--- config.mk ---
export PLATFORM = ihp-sg13g2
export DESIGN_NAME = axis_read_sched_flat
export DESIGN_NICKNAME = d
export VERILOG_FILES = /design/src/rtl/axis_read_sched_if.sv /design/src/rtl/axis_read_sched.sv /design/src/flat_wrapper.sv
export SDC_FILE = /design/constraint.sdc
export NUM_CORES = 1
export LEC_CHECK = 0
export ABC_AREA = 0
export BUFFER_PORTS_ARGS = -buffer_cell sg13g2_buf_4
export CAP_MARGIN = 20
export CORE_MARGIN = 24
export CORE_UTILIZATION = 39
export CTS_CLUSTER_SIZE = 8
export DETAILED_ROUTE_END_ITERATION = 8
export PLACE_DENSITY = 0.66
export SETUP_SLACK_MARGIN = 0.05
export SLEW_MARGIN = 0
export SYNTH_ARGS = -nofsm -noshare
export SYNTH_HDL_FRONTEND = slang
export SYNTH_SLANG_ARGS = --single-unit
--- constraint.sdc ---
create_clock -name clk -period 1.7 [get_ports clk]
set_input_delay 0 -clock clk [delete_from_list [all_inputs] [get_ports clk]]
set_output_delay 0 -clock clk [all_outputs]
set_load 0.01 [all_outputs]
--- src/rtl/axis_read_sched_if.sv ---
// Bus bundle for the descriptor scheduler: descriptor input, engine config
// output and the snooped engine output-stream handshake.
interface axis_read_sched_if #(
    parameter int CONFIG_AWIDTH = 5,
    parameter int CONFIG_DWIDTH = 32
);
    logic [CONFIG_DWIDTH-1:0] desc_addr;
    logic [CONFIG_DWIDTH-1:0] desc_length;
    logic                     desc_valid;
    logic                     desc_ready;
    logic [CONFIG_AWIDTH-1:0] cfg_addr;
    logic [CONFIG_DWIDTH-1:0] cfg_data;
    logic                     cfg_valid;
    logic                     mon_valid;
    logic                     mon_ready;

    // Scheduler side
    modport master (
        input  desc_addr, desc_length, desc_valid, mon_valid, mon_ready,
        output desc_ready, cfg_addr, cfg_data, cfg_valid
    );

    // Descriptor source / engine side
    modport slave (
        output desc_addr, desc_length, desc_valid, mon_valid, mon_ready,
        input  desc_ready, cfg_addr, cfg_data, cfg_valid
    );
endinterface

--- src/rtl/axis_read_sched.sv ---
// Read descriptor scheduler: queues descriptors and issues ID/ADDR/LEN config
// words to the stream read engine once the previous transfer has drained.
// Optional status outputs (done, done_cnt) under AXIS_READ_SCHED_STATUS_EN.
module axis_read_sched #(
    parameter int CONFIG_ID     = 1,
    parameter int CONFIG_ADDR   = 23,
    parameter int CONFIG_DATA   = 24,
    parameter int CONFIG_AWIDTH = 5,
    parameter int CONFIG_DWIDTH = 32,
    parameter int FIFO_AWIDTH   = 2
) (
    input  logic                 clk,
    input  logic                 rst,
    axis_read_sched_if.master    bus,
    output logic                 busy
`ifdef AXIS_READ_SCHED_STATUS_EN
    ,
    output logic                 done,
    output logic [15:0]          done_cnt
`endif
);
    localparam int DEPTH = 1 << FIFO_AWIDTH;

    typedef struct packed {
        logic [CONFIG_DWIDTH-1:0] addr;
        logic [CONFIG_DWIDTH-1:0] len;
    } desc_t;

    typedef enum logic [4:0] {
        S_IDLE = 5'b00001,
        S_ID   = 5'b00010,
        S_ADDR = 5'b00100,
        S_LEN  = 5'b01000,
        S_RUN  = 5'b10000
    } state_t;

    state_t                   state_q, state_d;
    desc_t                    mem_q [DEPTH];
    logic [FIFO_AWIDTH-1:0]   wr_ptr_q, wr_ptr_d, rd_ptr_q, rd_ptr_d;
    logic [FIFO_AWIDTH:0]     count_q, count_d;
    logic [CONFIG_DWIDTH-1:0] r_addr_q, r_addr_d, r_len_q, r_len_d;
    logic [CONFIG_DWIDTH-1:0] cnt_q, cnt_d;
    logic [CONFIG_AWIDTH-1:0] cfg_addr_q, cfg_addr_d;
    logic [CONFIG_DWIDTH-1:0] cfg_data_q, cfg_data_d;
    logic                     cfg_valid_q, cfg_valid_d;
    logic                     push, pop, empty, full, beat;
    desc_t                    head;
`ifdef AXIS_READ_SCHED_STATUS_EN
    logic                     done_q, done_d;
    logic [15:0]              done_cnt_q, done_cnt_d;
`endif

    assign empty = (count_q == '0);
    assign full  = (count_q == (FIFO_AWIDTH+1)'(DEPTH));
    assign push  = bus.desc_valid & ~full;
    assign beat  = bus.mon_valid & bus.mon_ready;
    assign head  = mem_q[rd_ptr_q];

    assign bus.desc_ready = ~full;
    assign bus.cfg_addr   = cfg_addr_q;
    assign bus.cfg_data   = cfg_data_q;
    assign bus.cfg_valid  = cfg_valid_q;
    assign busy           = (state_q != S_IDLE) | ~empty;

    always_comb begin
        wr_ptr_d = wr_ptr_q;
        rd_ptr_d = rd_ptr_q;
        count_d  = count_q;
        if (push) wr_ptr_d = wr_ptr_q + FIFO_AWIDTH'(1);
        if (pop)  rd_ptr_d = rd_ptr_q + FIFO_AWIDTH'(1);
        if (push && !pop)      count_d = count_q + (FIFO_AWIDTH+1)'(1);
        else if (!push && pop) count_d = count_q - (FIFO_AWIDTH+1)'(1);
    end

    // Config words are loaded for the state being entered, so each word is
    // visible on the bus for exactly the cycle the FSM sits in that state.
    always_comb begin
        state_d     = state_q;
        pop         = 1'b0;
        r_addr_d    = r_addr_q;
        r_len_d     = r_len_q;
        cnt_d       = cnt_q;
        cfg_valid_d = 1'b0;
        cfg_addr_d  = cfg_addr_q;
        cfg_data_d  = cfg_data_q;
`ifdef AXIS_READ_SCHED_STATUS_EN
        done_d      = 1'b0;
`endif
        case (state_q)
            S_IDLE: begin
                if (!empty) begin
                    pop      = 1'b1;
                    r_addr_d = head.addr;
                    r_len_d  = head.len;
                    if (head.len == '0) begin
`ifdef AXIS_READ_SCHED_STATUS_EN
                        done_d = 1'b1;
`endif
                    end else begin
                        state_d     = S_ID;
                        cfg_valid_d = 1'b1;
                        cfg_addr_d  = CONFIG_AWIDTH'(CONFIG_ADDR);
                        cfg_data_d  = CONFIG_DWIDTH'(CONFIG_ID);
                    end
                end
            end
            S_ID: begin
                state_d     = S_ADDR;
                cfg_valid_d = 1'b1;
                cfg_addr_d  = CONFIG_AWIDTH'(CONFIG_DATA);
                cfg_data_d  = r_addr_q;
            end
            S_ADDR: begin
                state_d     = S_LEN;
                cfg_valid_d = 1'b1;
                cfg_addr_d  = CONFIG_AWIDTH'(CONFIG_DATA);
                cfg_data_d  = r_len_q;
            end
            S_LEN: begin
                state_d = S_RUN;
                cnt_d   = '0;
            end
            S_RUN: begin
                // Compare against r_len-1 rather than cnt+1 so a full-range
                // length never needs a wider counter.
                if (beat) begin
                    cnt_d = cnt_q + CONFIG_DWIDTH'(1);
                    if (cnt_q == r_len_q - CONFIG_DWIDTH'(1)) begin
                        state_d = S_IDLE;
`ifdef AXIS_READ_SCHED_STATUS_EN
                        done_d  = 1'b1;
`endif
                    end
                end
            end
            default: state_d = S_IDLE;
        endcase
    end

    always_ff @(posedge clk) begin
        if (push) mem_q[wr_ptr_q] <= '{addr: bus.desc_addr, len: bus.desc_length};
    end

    always_ff @(posedge clk) begin
        if (rst) begin
            state_q     <= S_IDLE;
            wr_ptr_q    <= '0;
            rd_ptr_q    <= '0;
            count_q     <= '0;
            r_addr_q    <= '0;
            r_len_q     <= '0;
            cnt_q       <= '0;
            cfg_valid_q <= 1'b0;
            cfg_addr_q  <= '0;
            cfg_data_q  <= '0;
        end else begin
            state_q     <= state_d;
            wr_ptr_q    <= wr_ptr_d;
            rd_ptr_q    <= rd_ptr_d;
            count_q     <= count_d;
            r_addr_q    <= r_addr_d;
            r_len_q     <= r_len_d;
            cnt_q       <= cnt_d;
            cfg_valid_q <= cfg_valid_d;
            cfg_addr_q  <= cfg_addr_d;
            cfg_data_q  <= cfg_data_d;
        end
    end

`ifdef AXIS_READ_SCHED_STATUS_EN
    always_comb begin
        done_cnt_d = done_cnt_q;
        if (done_d) done_cnt_d = done_cnt_q + 16'd1;
    end

    always_ff @(posedge clk) begin
        if (rst) begin
            done_q     <= 1'b0;
            done_cnt_q <= '0;
        end else begin
            done_q     <= done_d;
            done_cnt_q <= done_cnt_d;
        end
    end

    assign done     = done_q;
    assign done_cnt = done_cnt_q;
`endif
endmodule

--- src/flat_wrapper.sv ---
// flat-port wrapper written by rule: the top's interface ports become plain ports
module axis_read_sched_flat 
#(
    parameter int CONFIG_ID     = 1,
    parameter int CONFIG_ADDR   = 23,
    parameter int CONFIG_DATA   = 24,
    parameter int CONFIG_AWIDTH = 5,
    parameter int CONFIG_DWIDTH = 32,
    parameter int FIFO_AWIDTH   = 2
)
  (clk, rst, busy, bus_desc_addr, bus_desc_length, bus_desc_valid, bus_mon_valid, bus_mon_ready, bus_desc_ready, bus_cfg_addr, bus_cfg_data, bus_cfg_valid);
  axis_read_sched_if #(.CONFIG_AWIDTH(CONFIG_AWIDTH), .CONFIG_DWIDTH(CONFIG_DWIDTH)) bus_i ();
  input  logic clk;
  input  logic rst;
  output logic busy;
  input wire logic [$bits(bus_i.desc_addr)-1:0] bus_desc_addr;
  input wire logic [$bits(bus_i.desc_length)-1:0] bus_desc_length;
  input wire logic [$bits(bus_i.desc_valid)-1:0] bus_desc_valid;
  input wire logic [$bits(bus_i.mon_valid)-1:0] bus_mon_valid;
  input wire logic [$bits(bus_i.mon_ready)-1:0] bus_mon_ready;
  output wire logic [$bits(bus_i.desc_ready)-1:0] bus_desc_ready;
  output wire logic [$bits(bus_i.cfg_addr)-1:0] bus_cfg_addr;
  output wire logic [$bits(bus_i.cfg_data)-1:0] bus_cfg_data;
  output wire logic [$bits(bus_i.cfg_valid)-1:0] bus_cfg_valid;
  assign bus_i.desc_addr = bus_desc_addr;
  assign bus_i.desc_length = bus_desc_length;
  assign bus_i.desc_valid = bus_desc_valid;
  assign bus_i.mon_valid = bus_mon_valid;
  assign bus_i.mon_ready = bus_mon_ready;
  assign bus_desc_ready = bus_i.desc_ready;
  assign bus_cfg_addr = bus_i.cfg_addr;
  assign bus_cfg_data = bus_i.cfg_data;
  assign bus_cfg_valid = bus_i.cfg_valid;
  axis_read_sched #(.CONFIG_ID(CONFIG_ID), .CONFIG_ADDR(CONFIG_ADDR), .CONFIG_DATA(CONFIG_DATA), .CONFIG_AWIDTH(CONFIG_AWIDTH), .CONFIG_DWIDTH(CONFIG_DWIDTH), .FIFO_AWIDTH(FIFO_AWIDTH)) u_core (.clk(clk), .rst(rst), .bus(bus_i), .busy(busy));
endmodule
==> run_results.csv, run 1 <==
group,metric,value,unit
logic_synthesis,syn-instance-count,1592,
sta,relSlewSlack,84.0,%
setup_path,worstPathMaxFanout,8,
floorplan,fp.dieW,348,um
logic_synthesis,yosys-top-cells-area,"dfrbpq_1, mux2_1, mux4_1, nand2_1, a21oi_1",
routing,metal3_length,30.6,mm
cells_and_area,areaGrowthSynthToFinish,28.5,%
place,placed_cell_area,40200,um2
floorplan,dieArea,121000,um2
sta,timing.final.ws_setup,-0.302,ns
clock_tree,clock_latency,0.29,ns
sta,drv_slew,0,
sta,rsz0062_at_grt,"yes",
worst_hold_path,whs_path_depth,6,
floorplan,tap_cells,0,
floorplan,core-area,88300,um2
routing,totalWireLength,70.6,mm
setup_path,setup.worst_path.end_class,"flip-flop",
power,powerDensity,766,nW/um2
clock_tree,clkTransAtPathRegs,0.03,ns
routing,drt-metal2-wl,38.7,mm
cells_and_area,nFillCells,4710,
sta,setup_viol_count_final,38,
clock_tree,cts_buffers,60,
routing,wl_metal4,1.38,mm
routing,ant_nets,0,
floorplan,pin_count,109,
routing,drtPass1Iterations,4,
logic_synthesis,ys_seq_elements,402,
cells_and_area,mostFrequentLayoutCells,"tiehi, dfrbpq_1, mux2_1",
cells_and_area,antenna_cells,0,
power,power_leakage,3040,nW
place,io_buffer_count,108,
setup_path,arrival,2.16,ns
setup_path,path_class,"reg -> reg",
floorplan,start_util,39.6,%
cells_and_area,final_nets,2406,
sta,tightest_slew,0.401,ns
setup_path,startpoint_type,"flip-flop",
setup_path,reg2reg_to,"u_core.bus.cfg_data[2]$_SDFFE_PP0P_",
logic_synthesis,synth_cell_types,37,
logic_synthesis,avgSynthCellArea,22.0,um2
power,ir_worst_vdd,45.9,mV
cells_and_area,layout_commonest_cell,"tiehi",
status,outcome,"finished with violations",
grt,grt_overflow_total,0,
clock_tree,cts_buffer_depth,3,
setup_path,ff2ff_setup_slack,-0.30,ns
place,gp_congestion,0.476,
worst_hold_path,hold_path_class,"in -> reg",
logic_synthesis,synth_top_area_share,56.2,%
run,max_cap_violations,0,
sta,max_freq,499,MHz
sta,min_period,2.00,ns
grt,grt_antenna_before_repair,0,
status,violations,"setup timing",
clock_tree,cts.sinks,402,
clock_tree,tritoncts,"done",
logic_synthesis,ys_warn_count,1,
logic_synthesis,syn_area,35000,um2
grt,grt_max_degree,9,
floorplan,num_rows,78,
grt,grt_pass1_vias,14500,
setup_path,reg2reg_depth,14,
sta,clock-skew-final,0.00767,ns
setup_path,worstPathRequired,1.85,ns
place,place_ws,-0.449,ns
routing,vias,13600,
sta,period_share,118,%
cells_and_area,stdcell_area,45000,um2
clock_tree,root_buffer,"buf_16",
power,power,34.5,mW
worst_hold_path,hold_end,"u_core.cnt_q[27]$_SDFFE_PP0P_",
cells_and_area,final_layout_size_suffix_gt1_share,14.6,%
clock_tree,htree_levels,3,
grt,grt_use_total,7.53,%
sta,drv_fanout,0,
logic_synthesis,synth_top_area_cell,"dfrbpq_1",
logic_synthesis,seq_area_frac_synth,56.2,%
routing,drt-vias-per-instance,5.81,
routing,wl_per_cell,30.2,um
place,hpwl,55.6,mm
routing,drt_iter0_drc,704,
sta,setup-tns-final,-9.95,ns
worst_hold_path,hold_path_startpoint,"bus_mon_valid",
grt,grt_pass1_wl,106,mm
sta,hold_viol,0,
floorplan,die_h,348,um
sta,fin_hold_ws,0.215,ns
routing,drc,0,
-- cell families (layout without fill, tap and decap cells) --
kind of cell              count (synthesis)  after routing  synth area share [%]
AOI/OAI and AO/OA                       200            200                  5.51
other                                     1            402                0.0207
xor gates and xnor gates                 48             48                  1.99
DFF                                     402            402                  56.2
and+or+nand+nor                         413            413                  10.4
muxes                                   328            328                  20.6
buffers and inverters                   200            548                  5.15
-- state kept, by name, indices dropped and copies added (netlist names), named ones only --
signal / cells
u_core.bus.cfg_addr: 3
u_core.count_q: 3
u_core.rd_ptr_q: 2
u_core.state_q: 5
u_core.wr_ptr_q: 2
u_core.bus.cfg_data: 32
u_core.r_len_q: 32
u_core.r_addr_q: 32
u_core.bus.cfg_valid: 1
u_core.cnt_q: 32
u_core.mem_q: 256
-- cells in the mapped netlist (all sizes together) --
cell type	instances
or2	7
xor2	22
nand2b	11
nand2	189
a221oi	5
buf	178
a21o	6
dfrbpq	402
a21oi	126
or3	5
nand3b	12
nand4	23
tiehi	1
and3	8
a22oi	34
nor4	25
nor2b	15
mux4	64
or4	3
o21ai	29
xnor2	26
nor3	27
and4	5
and2	11
mux2	264
nor2	51
nand3	21
inv	22
-- cell type report --
type	instances	area, um2	share of cell area, %
sequential	402	19700	43.8
multi-input combinational	989	13800	30.7
timing repair buffer	460	5430	12.1
clock buffer	66	2990	6.65
tie	402	2920	6.48
inverter	22	125	0.278
-- per-layer routing --
metal	GRT usage, %	share of wire [%]	vias to the layer above
Metal1	-	-	7096
Metal2	18.7	55	6282
Metal3	12.0	43	223
Metal4	0.0348	2.0	2
Metal5	0	0.030	-
-- worst max path at each step --
| stage | to |
|---|---|
| floorplan | u_core.state_q[4]$_SDFFE_PP0P_ |
| global placement | u_core.bus.cfg_data[5]$_SDFFE_PP0P_ |
| detailed placement | u_core.bus.cfg_data[18]$_SDFFE_PP0P_ |
| CTS | u_core.bus.cfg_data[4]$_SDFFE_PP0P_ |
| global route | u_core.bus.cfg_data[3]$_SDFFE_PP0P_ |
| finish | u_core.bus.cfg_data[2]$_SDFFE_PP0P_ |
-- worst max-delay path, cell delays in order (launching register included) --
cell and delay (ns):
dfrbpq_2 0.20, buf_8 0.10, buf_16 0.08, buf_8 0.07, mux4_1 0.23, nor4_2 0.13, nand4_1 0.23, o21ai_1 0.21
buf_2 0.15, inv_4 0.03, nor2_2 0.08, buf_8 0.13, buf_2 0.09, nand2_1 0.05, a21oi_1 0.07
-- where the power goes --
group,internal (mW),switching (mW)
Clock,5.63,2.81
Sequential,16.3,1.14
Combinational,4.64,3.96
Total,26.6,7.91
-- through the flow --
stage	cells	utilization, %
after floorplan	1993	-
after global placement	2182	45.5
after detailed placement	2182	45.5
after CTS	2317	50.4
after global routing	2341	51.0
final	2341	51.0
-- repair_timing --
item | CTS | global route
endpoints found under the setup margin | 61 | 62
setup buffers | 3 | 24
pin swaps | 10 | 31
gates resized for setup | 44 | 59
hold endpoints to repair | 259 | 0
hold buffers | 66 | 0
Note: power is estimated with default switching activity, not from simulation.
==> run 2, diff against run 1 <==
--- a/config.mk
+++ b/config.mk
@@ -8,7 +8,6 @@
 export ABC_AREA = 0
 export BUFFER_PORTS_ARGS = -buffer_cell sg13g2_buf_4
 export CAP_MARGIN = 20
-export CORE_MARGIN = 24
 export CORE_UTILIZATION = 39
 export CTS_CLUSTER_SIZE = 8
 export DETAILED_ROUTE_END_ITERATION = 8
==> run 2 against run 1 <==
Routed wire length grew 1.3%; the flow still finishes with violations (setup timing); die area shrank 7.3%; core utilization grew 0.44 points; fmax grew 5.4%; sequential power is essentially flat; final cell count grew 1.5%; register-to-register slack gained 0.10 ns.
==> run_results.csv, run 2 (synthesis results as in run 1) <==
group,metric,value,unit
floorplan,core-area,88200,um2
grt,grt_max_degree,9,
worst_hold_path,hold_path_startpoint,"bus_mon_valid",
cells_and_area,layout_commonest_cell,"tiehi",
sta,fin_hold_ws,0.239,ns
power,ir_worst_vdd,14.1,mV
floorplan,num_rows,78,
grt,grt_antenna_before_repair,0,
setup_path,worstPathRequired,1.86,ns
cells_and_area,antenna_cells,0,
cells_and_area,regArea,19700,um2
setup_path,ff2ff_setup_slack,-0.20,ns
routing,drt-metal2-wl,39.4,mm
worst_hold_path,hold_path_class,"in -> reg",
setup_path,worstPathMaxFanout,8,
setup_path,startpoint_type,"flip-flop",
routing,drt-vias-per-instance,5.80,
place,hpwl,55.5,mm
clock_tree,root_buffer,"buf_16",
sta,timing.final.ws_setup,-0.200,ns
status,violations,"setup timing",
place,placed_cells,2219,
power,powerDensity,765,nW/um2
sta,drv_fanout,0,
power,power_leakage,3030,nW
status,outcome,"finished with violations",
run,max_cap_violations,0,
sta,max_freq,526,MHz
cells_and_area,final_core_utilization,51.4,%
place,gp_congestion,0.484,
place,io_buffer_count,108,
routing,metal3_length,30.5,mm
floorplan,die_h,335,um
routing,wl_metal4,1.62,mm
routing,drt_iter0_drc,790,
sta,setup_viol_count_final,37,
clock_tree,cts_buffers,60,
clock_tree,htree_levels,3,
clock_tree,cts_buffer_depth,3,
setup_path,setup.worst_path.end_class,"flip-flop",
grt,grt_use_total,8.25,%
routing,vias,13800,
cells_and_area,final_cells,2376,
routing,drtPass1Iterations,4,
grt,grt_pass1_wl,108,mm
cells_and_area,multi_input_area,13800,um2
clock_tree,clock_latency,0.29,ns
cells_and_area,largest_register_ff_count,256,
floorplan,pin_count,109,
cells_and_area,mostFrequentLayoutCells,"tiehi, dfrbpq_1, mux2_1",
cells_and_area,areaGrowthSynthToFinish,29.4,%
routing,drc,0,
routing,totalWireLength,71.5,mm
sta,relSlewSlack,84.7,%
cells_and_area,final_layout_size_suffix_gt1_share,14.7,%
sta,tightest_slew,0.384,ns
sta,period_share,112,%
sta,min_period,1.90,ns
setup_path,arrival,2.06,ns
clock_tree,clkTransAtPathRegs,0.03,ns
sta,hold_viol,0,
place,place_ws,-0.455,ns
clock_tree,cts.sinks,402,
sta,clock-skew-final,0.0112,ns
cells_and_area,final_nets,2441,
routing,ant_nets,0,
sta,drv_slew,0,
grt,grt_overflow_total,0,
cells_and_area,nFillCells,4629,
grt,grt_pass1_vias,14700,
sta,rsz0062_at_grt,"yes",
clock_tree,tritoncts,"done",
floorplan,dieArea,112000,um2
routing,wl_per_cell,30.1,um
floorplan,fp.dieW,335,um
floorplan,tap_cells,0,
floorplan,start_util,39.7,%
cells_and_area,top_register,"u_core.mem_q",
setup_path,path_class,"reg -> reg",
-- run 2: final timing paths --
path,end,cells past startpoint
worst max-delay path,u_core.bus.cfg_data[18]$_SDFFE_PP0P_,14
worst min-delay path,u_core.cnt_q[26]$_SDFFE_PP0P_,6
worst max register to register,u_core.bus.cfg_data[18]$_SDFFE_PP0P_,14
worst min register to register,u_core.r_addr_q[13]$_SDFFE_PP0P_,2
-- run 2: metrics by stage --
stage | total power [mW] | area (um2) | setup TNS (ns)
global route | 36.0 | 45300 | -10.14
finish | 34.7 | 45300 | -5.98
floorplan | 22.7 | 37900 | 0
CTS | 34.5 | 45000 | -6.29
global placement | 25.2 | 40400 | -12.65
detailed placement | 25.4 | 40400 | -17.38
-- run 2: where the power goes --
part           switching (mW)  internal, mW
logic                    4.04          4.74
registers                1.14          16.3
clock network            2.84          5.64
total                    8.02          26.7
-- run 2: layout make-up --
type / count / share of cell area, %
flip-flops and latches: 402 / 43.5
multi-input cells: 989 / 30.5
repair buffers: 495 / 12.7
clock buffers: 66 / 6.61
tie cells: 402 / 6.44
inverters: 22 / 0.268
-- run 2: worst max-delay path, cell delays in order (launching register included) --
cell	delay [ns]
dfrbpq_2	0.22
buf_16	0.10
buf_16	0.07
mux4_1	0.26
nor4_2	0.15
buf_2	0.12
nand4_1	0.15
o21ai_1	0.15
buf_2	0.12
inv_2	0.03
nor2_2	0.06
buf_8	0.12
buf_1	0.10
nand2_2	0.07
a21oi_2	0.07
-- run 2: routing by layer --
metal	GRT usage (%)	share of wire, %	vias up
Metal5	0	0.0028	-
Metal4	0.185	2.3	2
Metal3	12.9	43	204
Metal2	20.6	55	6394
Metal1	-	-	7172
-- run 2: repair_timing --
action,CTS,global route
setup buffers,6,19
endpoints found under the hold margin,268,0
pin swaps,10,20
hold buffers,66,0
gates resized for setup,71,35
setup endpoints to repair,61,57
==> run 3, diff against run 2 <==
--- a/config.mk
+++ b/config.mk
@@ -8,10 +8,10 @@
 export ABC_AREA = 0
 export BUFFER_PORTS_ARGS = -buffer_cell sg13g2_buf_4
 export CAP_MARGIN = 20
-export CORE_UTILIZATION = 39
+export CORE_UTILIZATION = 50
 export CTS_CLUSTER_SIZE = 8
 export DETAILED_ROUTE_END_ITERATION = 8
-export PLACE_DENSITY = 0.66
+export PLACE_DENSITY = 0.8
 export SETUP_SLACK_MARGIN = 0.05
 export SLEW_MARGIN = 0
 export SYNTH_ARGS = -nofsm -noshare
==> constraint.sdc (replaced) <==
create_clock -name clk -period 1.6 [get_ports clk]
set_input_delay 0 -clock clk [delete_from_list [all_inputs] [get_ports clk]]
set_output_delay 0 -clock clk [all_outputs]
set_load 0.01 [all_outputs]
==> run 3 against run 2 <==
The flow still finishes with violations (setup timing); clock-buffer cell count unchanged; die area down 20%; clock power about the same; first-iteration DRC count up 14%; core utilization up 14 points; worst hold slack worse by 0.064 ns; combinational power up 6.1%; sequential cell count unchanged; critical path type unchanged; critical endpoint is now u_core.bus.cfg_data[5]$_SDFFE_PP0P_; largest power group unchanged.
==> run_results.csv, run 3 (synthesis results as in run 1) <==
group,metric,value,unit
floorplan,start_util,50.9,%
sta,tightest_slew,0.339,ns
place,place_ws,-0.425,ns
routing,wl_metal4,3.14,mm
routing,metal3_length,28.8,mm
cells_and_area,top_register,"u_core.mem_q",
power,switching_share,23.5,%
place,io_buffer_count,108,
place,hpwl,54.2,mm
routing,drt_iter0_drc,902,
routing,drc,0,
setup_path,worstPathMaxFanout,8,
floorplan,num_rows,69,
clock_tree,htree_levels,3,
power,combPwrFrac,25.6,%
sta,timing.final.ws_setup,-0.330,ns
setup_path,path_class,"reg -> reg",
clock_tree,clock_latency,0.34,ns
routing,wl_per_cell,30.3,um
routing,drt-vias-per-instance,6.01,
cells_and_area,nFillCells,2966,
power,power_leakage,1860,nW
routing,totalWireLength,71.4,mm
cells_and_area,regArea,19700,um2
routing,drtPass1Iterations,5,
setup_path,startpoint_type,"flip-flop",
power,power,36.4,mW
sta,relSlewSlack,86.5,%
clock_tree,cts.sinks,402,
cells_and_area,largest_register_ff_count,256,
grt,grt_pass1_wl,109,mm
cells_and_area,antenna_cells,0,
status,outcome,"finished with violations",
sta,hold_viol,0,
grt,grt_overflow_total,0,
clock_tree,cts_buffers,60,
power,switchingPower,8.54,mW
sta,setup-tns-final,-10.63,ns
floorplan,core-area,68900,um2
sta,min_period,1.93,ns
run,max_cap_violations,0,
sta,clock-skew-final,0.0135,ns
floorplan,tap_cells,0,
clock_tree,tritoncts,"done",
place,placed_cell_area,40600,um2
power,ir_worst_vdd,23.0,mV
power,seqPwrFrac,51.1,%
power,intPower,27.8,mW
sta,rsz0062_at_grt,"yes",
cells_and_area,layout_commonest_cell,"tiehi",
cells_and_area,areaGrowthSynthToFinish,28.8,%
cells_and_area,final_nets,2421,
cells_and_area,stdcell_area,45100,um2
sta,period_share,121,%
setup_path,setup.worst_path.end_class,"flip-flop",
setup_path,worstPathRequired,1.80,ns
grt,grt_max_degree,9,
status,violations,"setup timing",
routing,vias,14200,
floorplan,pin_count,109,
routing,ant_nets,0,
sta,max_freq,518,MHz
grt,grt_antenna_before_repair,0,
cells_and_area,final_layout_size_suffix_gt1_share,15.7,%
clock_tree,clkTransAtPathRegs,0.03,ns
worst_hold_path,hold_path_class,"in -> reg",
cells_and_area,multi_input_area,13900,um2
setup_path,ff2ff_setup_slack,-0.33,ns
floorplan,die_h,300,um
floorplan,dieArea,89800,um2
clock_tree,root_buffer,"buf_8",
setup_path,arrival,2.13,ns
cells_and_area,mostFrequentLayoutCells,"tiehi, dfrbpq_1, mux2_1",
floorplan,fp.dieW,300,um
place,gp_congestion,0.483,
grt,grt_pass1_vias,14700,
sta,drv_slew,0,
grt,grt_use_total,10.3,%
sta,drv_fanout,0,
sta,setup_viol_count_final,39,
clock_tree,cts_buffer_depth,3,
power,p_clk_share,23.2,%
power,powerDensity,807,nW/um2
routing,drt-metal2-wl,39.5,mm
cells_and_area,final_core_utilization,65.5,%
## run 3: cell types whose count changed in the layout (fill, tap and decap cells not counted), moves of 4 or more
cell | previous run | this run
buf_8 | 24 | 32
nor4_1 | 10 | 5
nand2_1 | 164 | 158
nor4_2 | 15 | 20
buf_16 | 71 | 63
nand2_2 | 25 | 31
buf_2 | 52 | 48
buf_1 | 225 | 209
## run 3: worst max-delay path, stage by stage, from the launching register on
cell	delay (ns)
dfrbpq_2	0.24
buf_8	0.10
buf_16	0.08
mux4_1	0.25
nor4_2	0.19
nand4_1	0.18
o21ai_1	0.15
buf_2	0.14
inv_2	0.04
nor2_2	0.08
buf_8	0.13
buf_8	0.08
nand2_2	0.07
a21oi_2	0.07
## run 3: layout make-up
type                    instances  share of cell area [%]
flip-flops and latches        402                    43.7
multi-input cells             989                    30.9
clock buffers                  66                    6.20
inverters                      22                   0.274
tie cells                     402                    6.47
repair buffers                475                    12.5
## run 3: power groups by stage
stage	logic, mW	registers (mW)	clock network [mW]
finish	9.33	18.6	8.45
global route	10.0	18.8	8.84
CTS	9.10	18.6	8.46
detailed placement	8.61	18.6	0
global placement	8.34	18.6	0
floorplan	6.46	17.9	0
## run 3: final timing paths
check / start / to / cells past startpoint
max reg2reg: flip-flop / u_core.bus.cfg_data[5]$_SDFFE_PP0P_ / 13
max: flip-flop / u_core.bus.cfg_data[5]$_SDFFE_PP0P_ / 13
min reg2reg: u_core.bus.cfg_data[23]$_SDFFE_PP0P_ / u_core.bus.cfg_data[23]$_SDFFE_PP0P_ / 2
min: bus_mon_valid / u_core.cnt_q[26]$_SDFFE_PP0P_ / 6
## run 3: metrics by stage
stage,cells,hold WS (ns)
floorplan,1993,0.129
global placement,2199,0.205
detailed placement,2199,0.206
CTS,2344,0.128
global route,2356,0.140
finish,2356,0.175
## run 3: what timing repair did
item	4_1_cts	5_1_grt
pin swaps	19	27
hold buffers	66	0
gates cloned	0	0
resized for setup	46	41
setup endpoints to repair	101	79
setup buffers	16	13
endpoints found under the hold margin	274	0
## run 3: routing by layer
| metal | track usage (%) | share of wire, % | vias to the layer above |
|---|---|---|---|
| Metal4 | 0.536 | 4.4 | 0 |
| Metal5 | 0 | 0 | - |
| Metal1 | - | - | 7137 |
| Metal3 | 15.0 | 40 | 406 |
| Metal2 | 26.9 | 55 | 6621 |
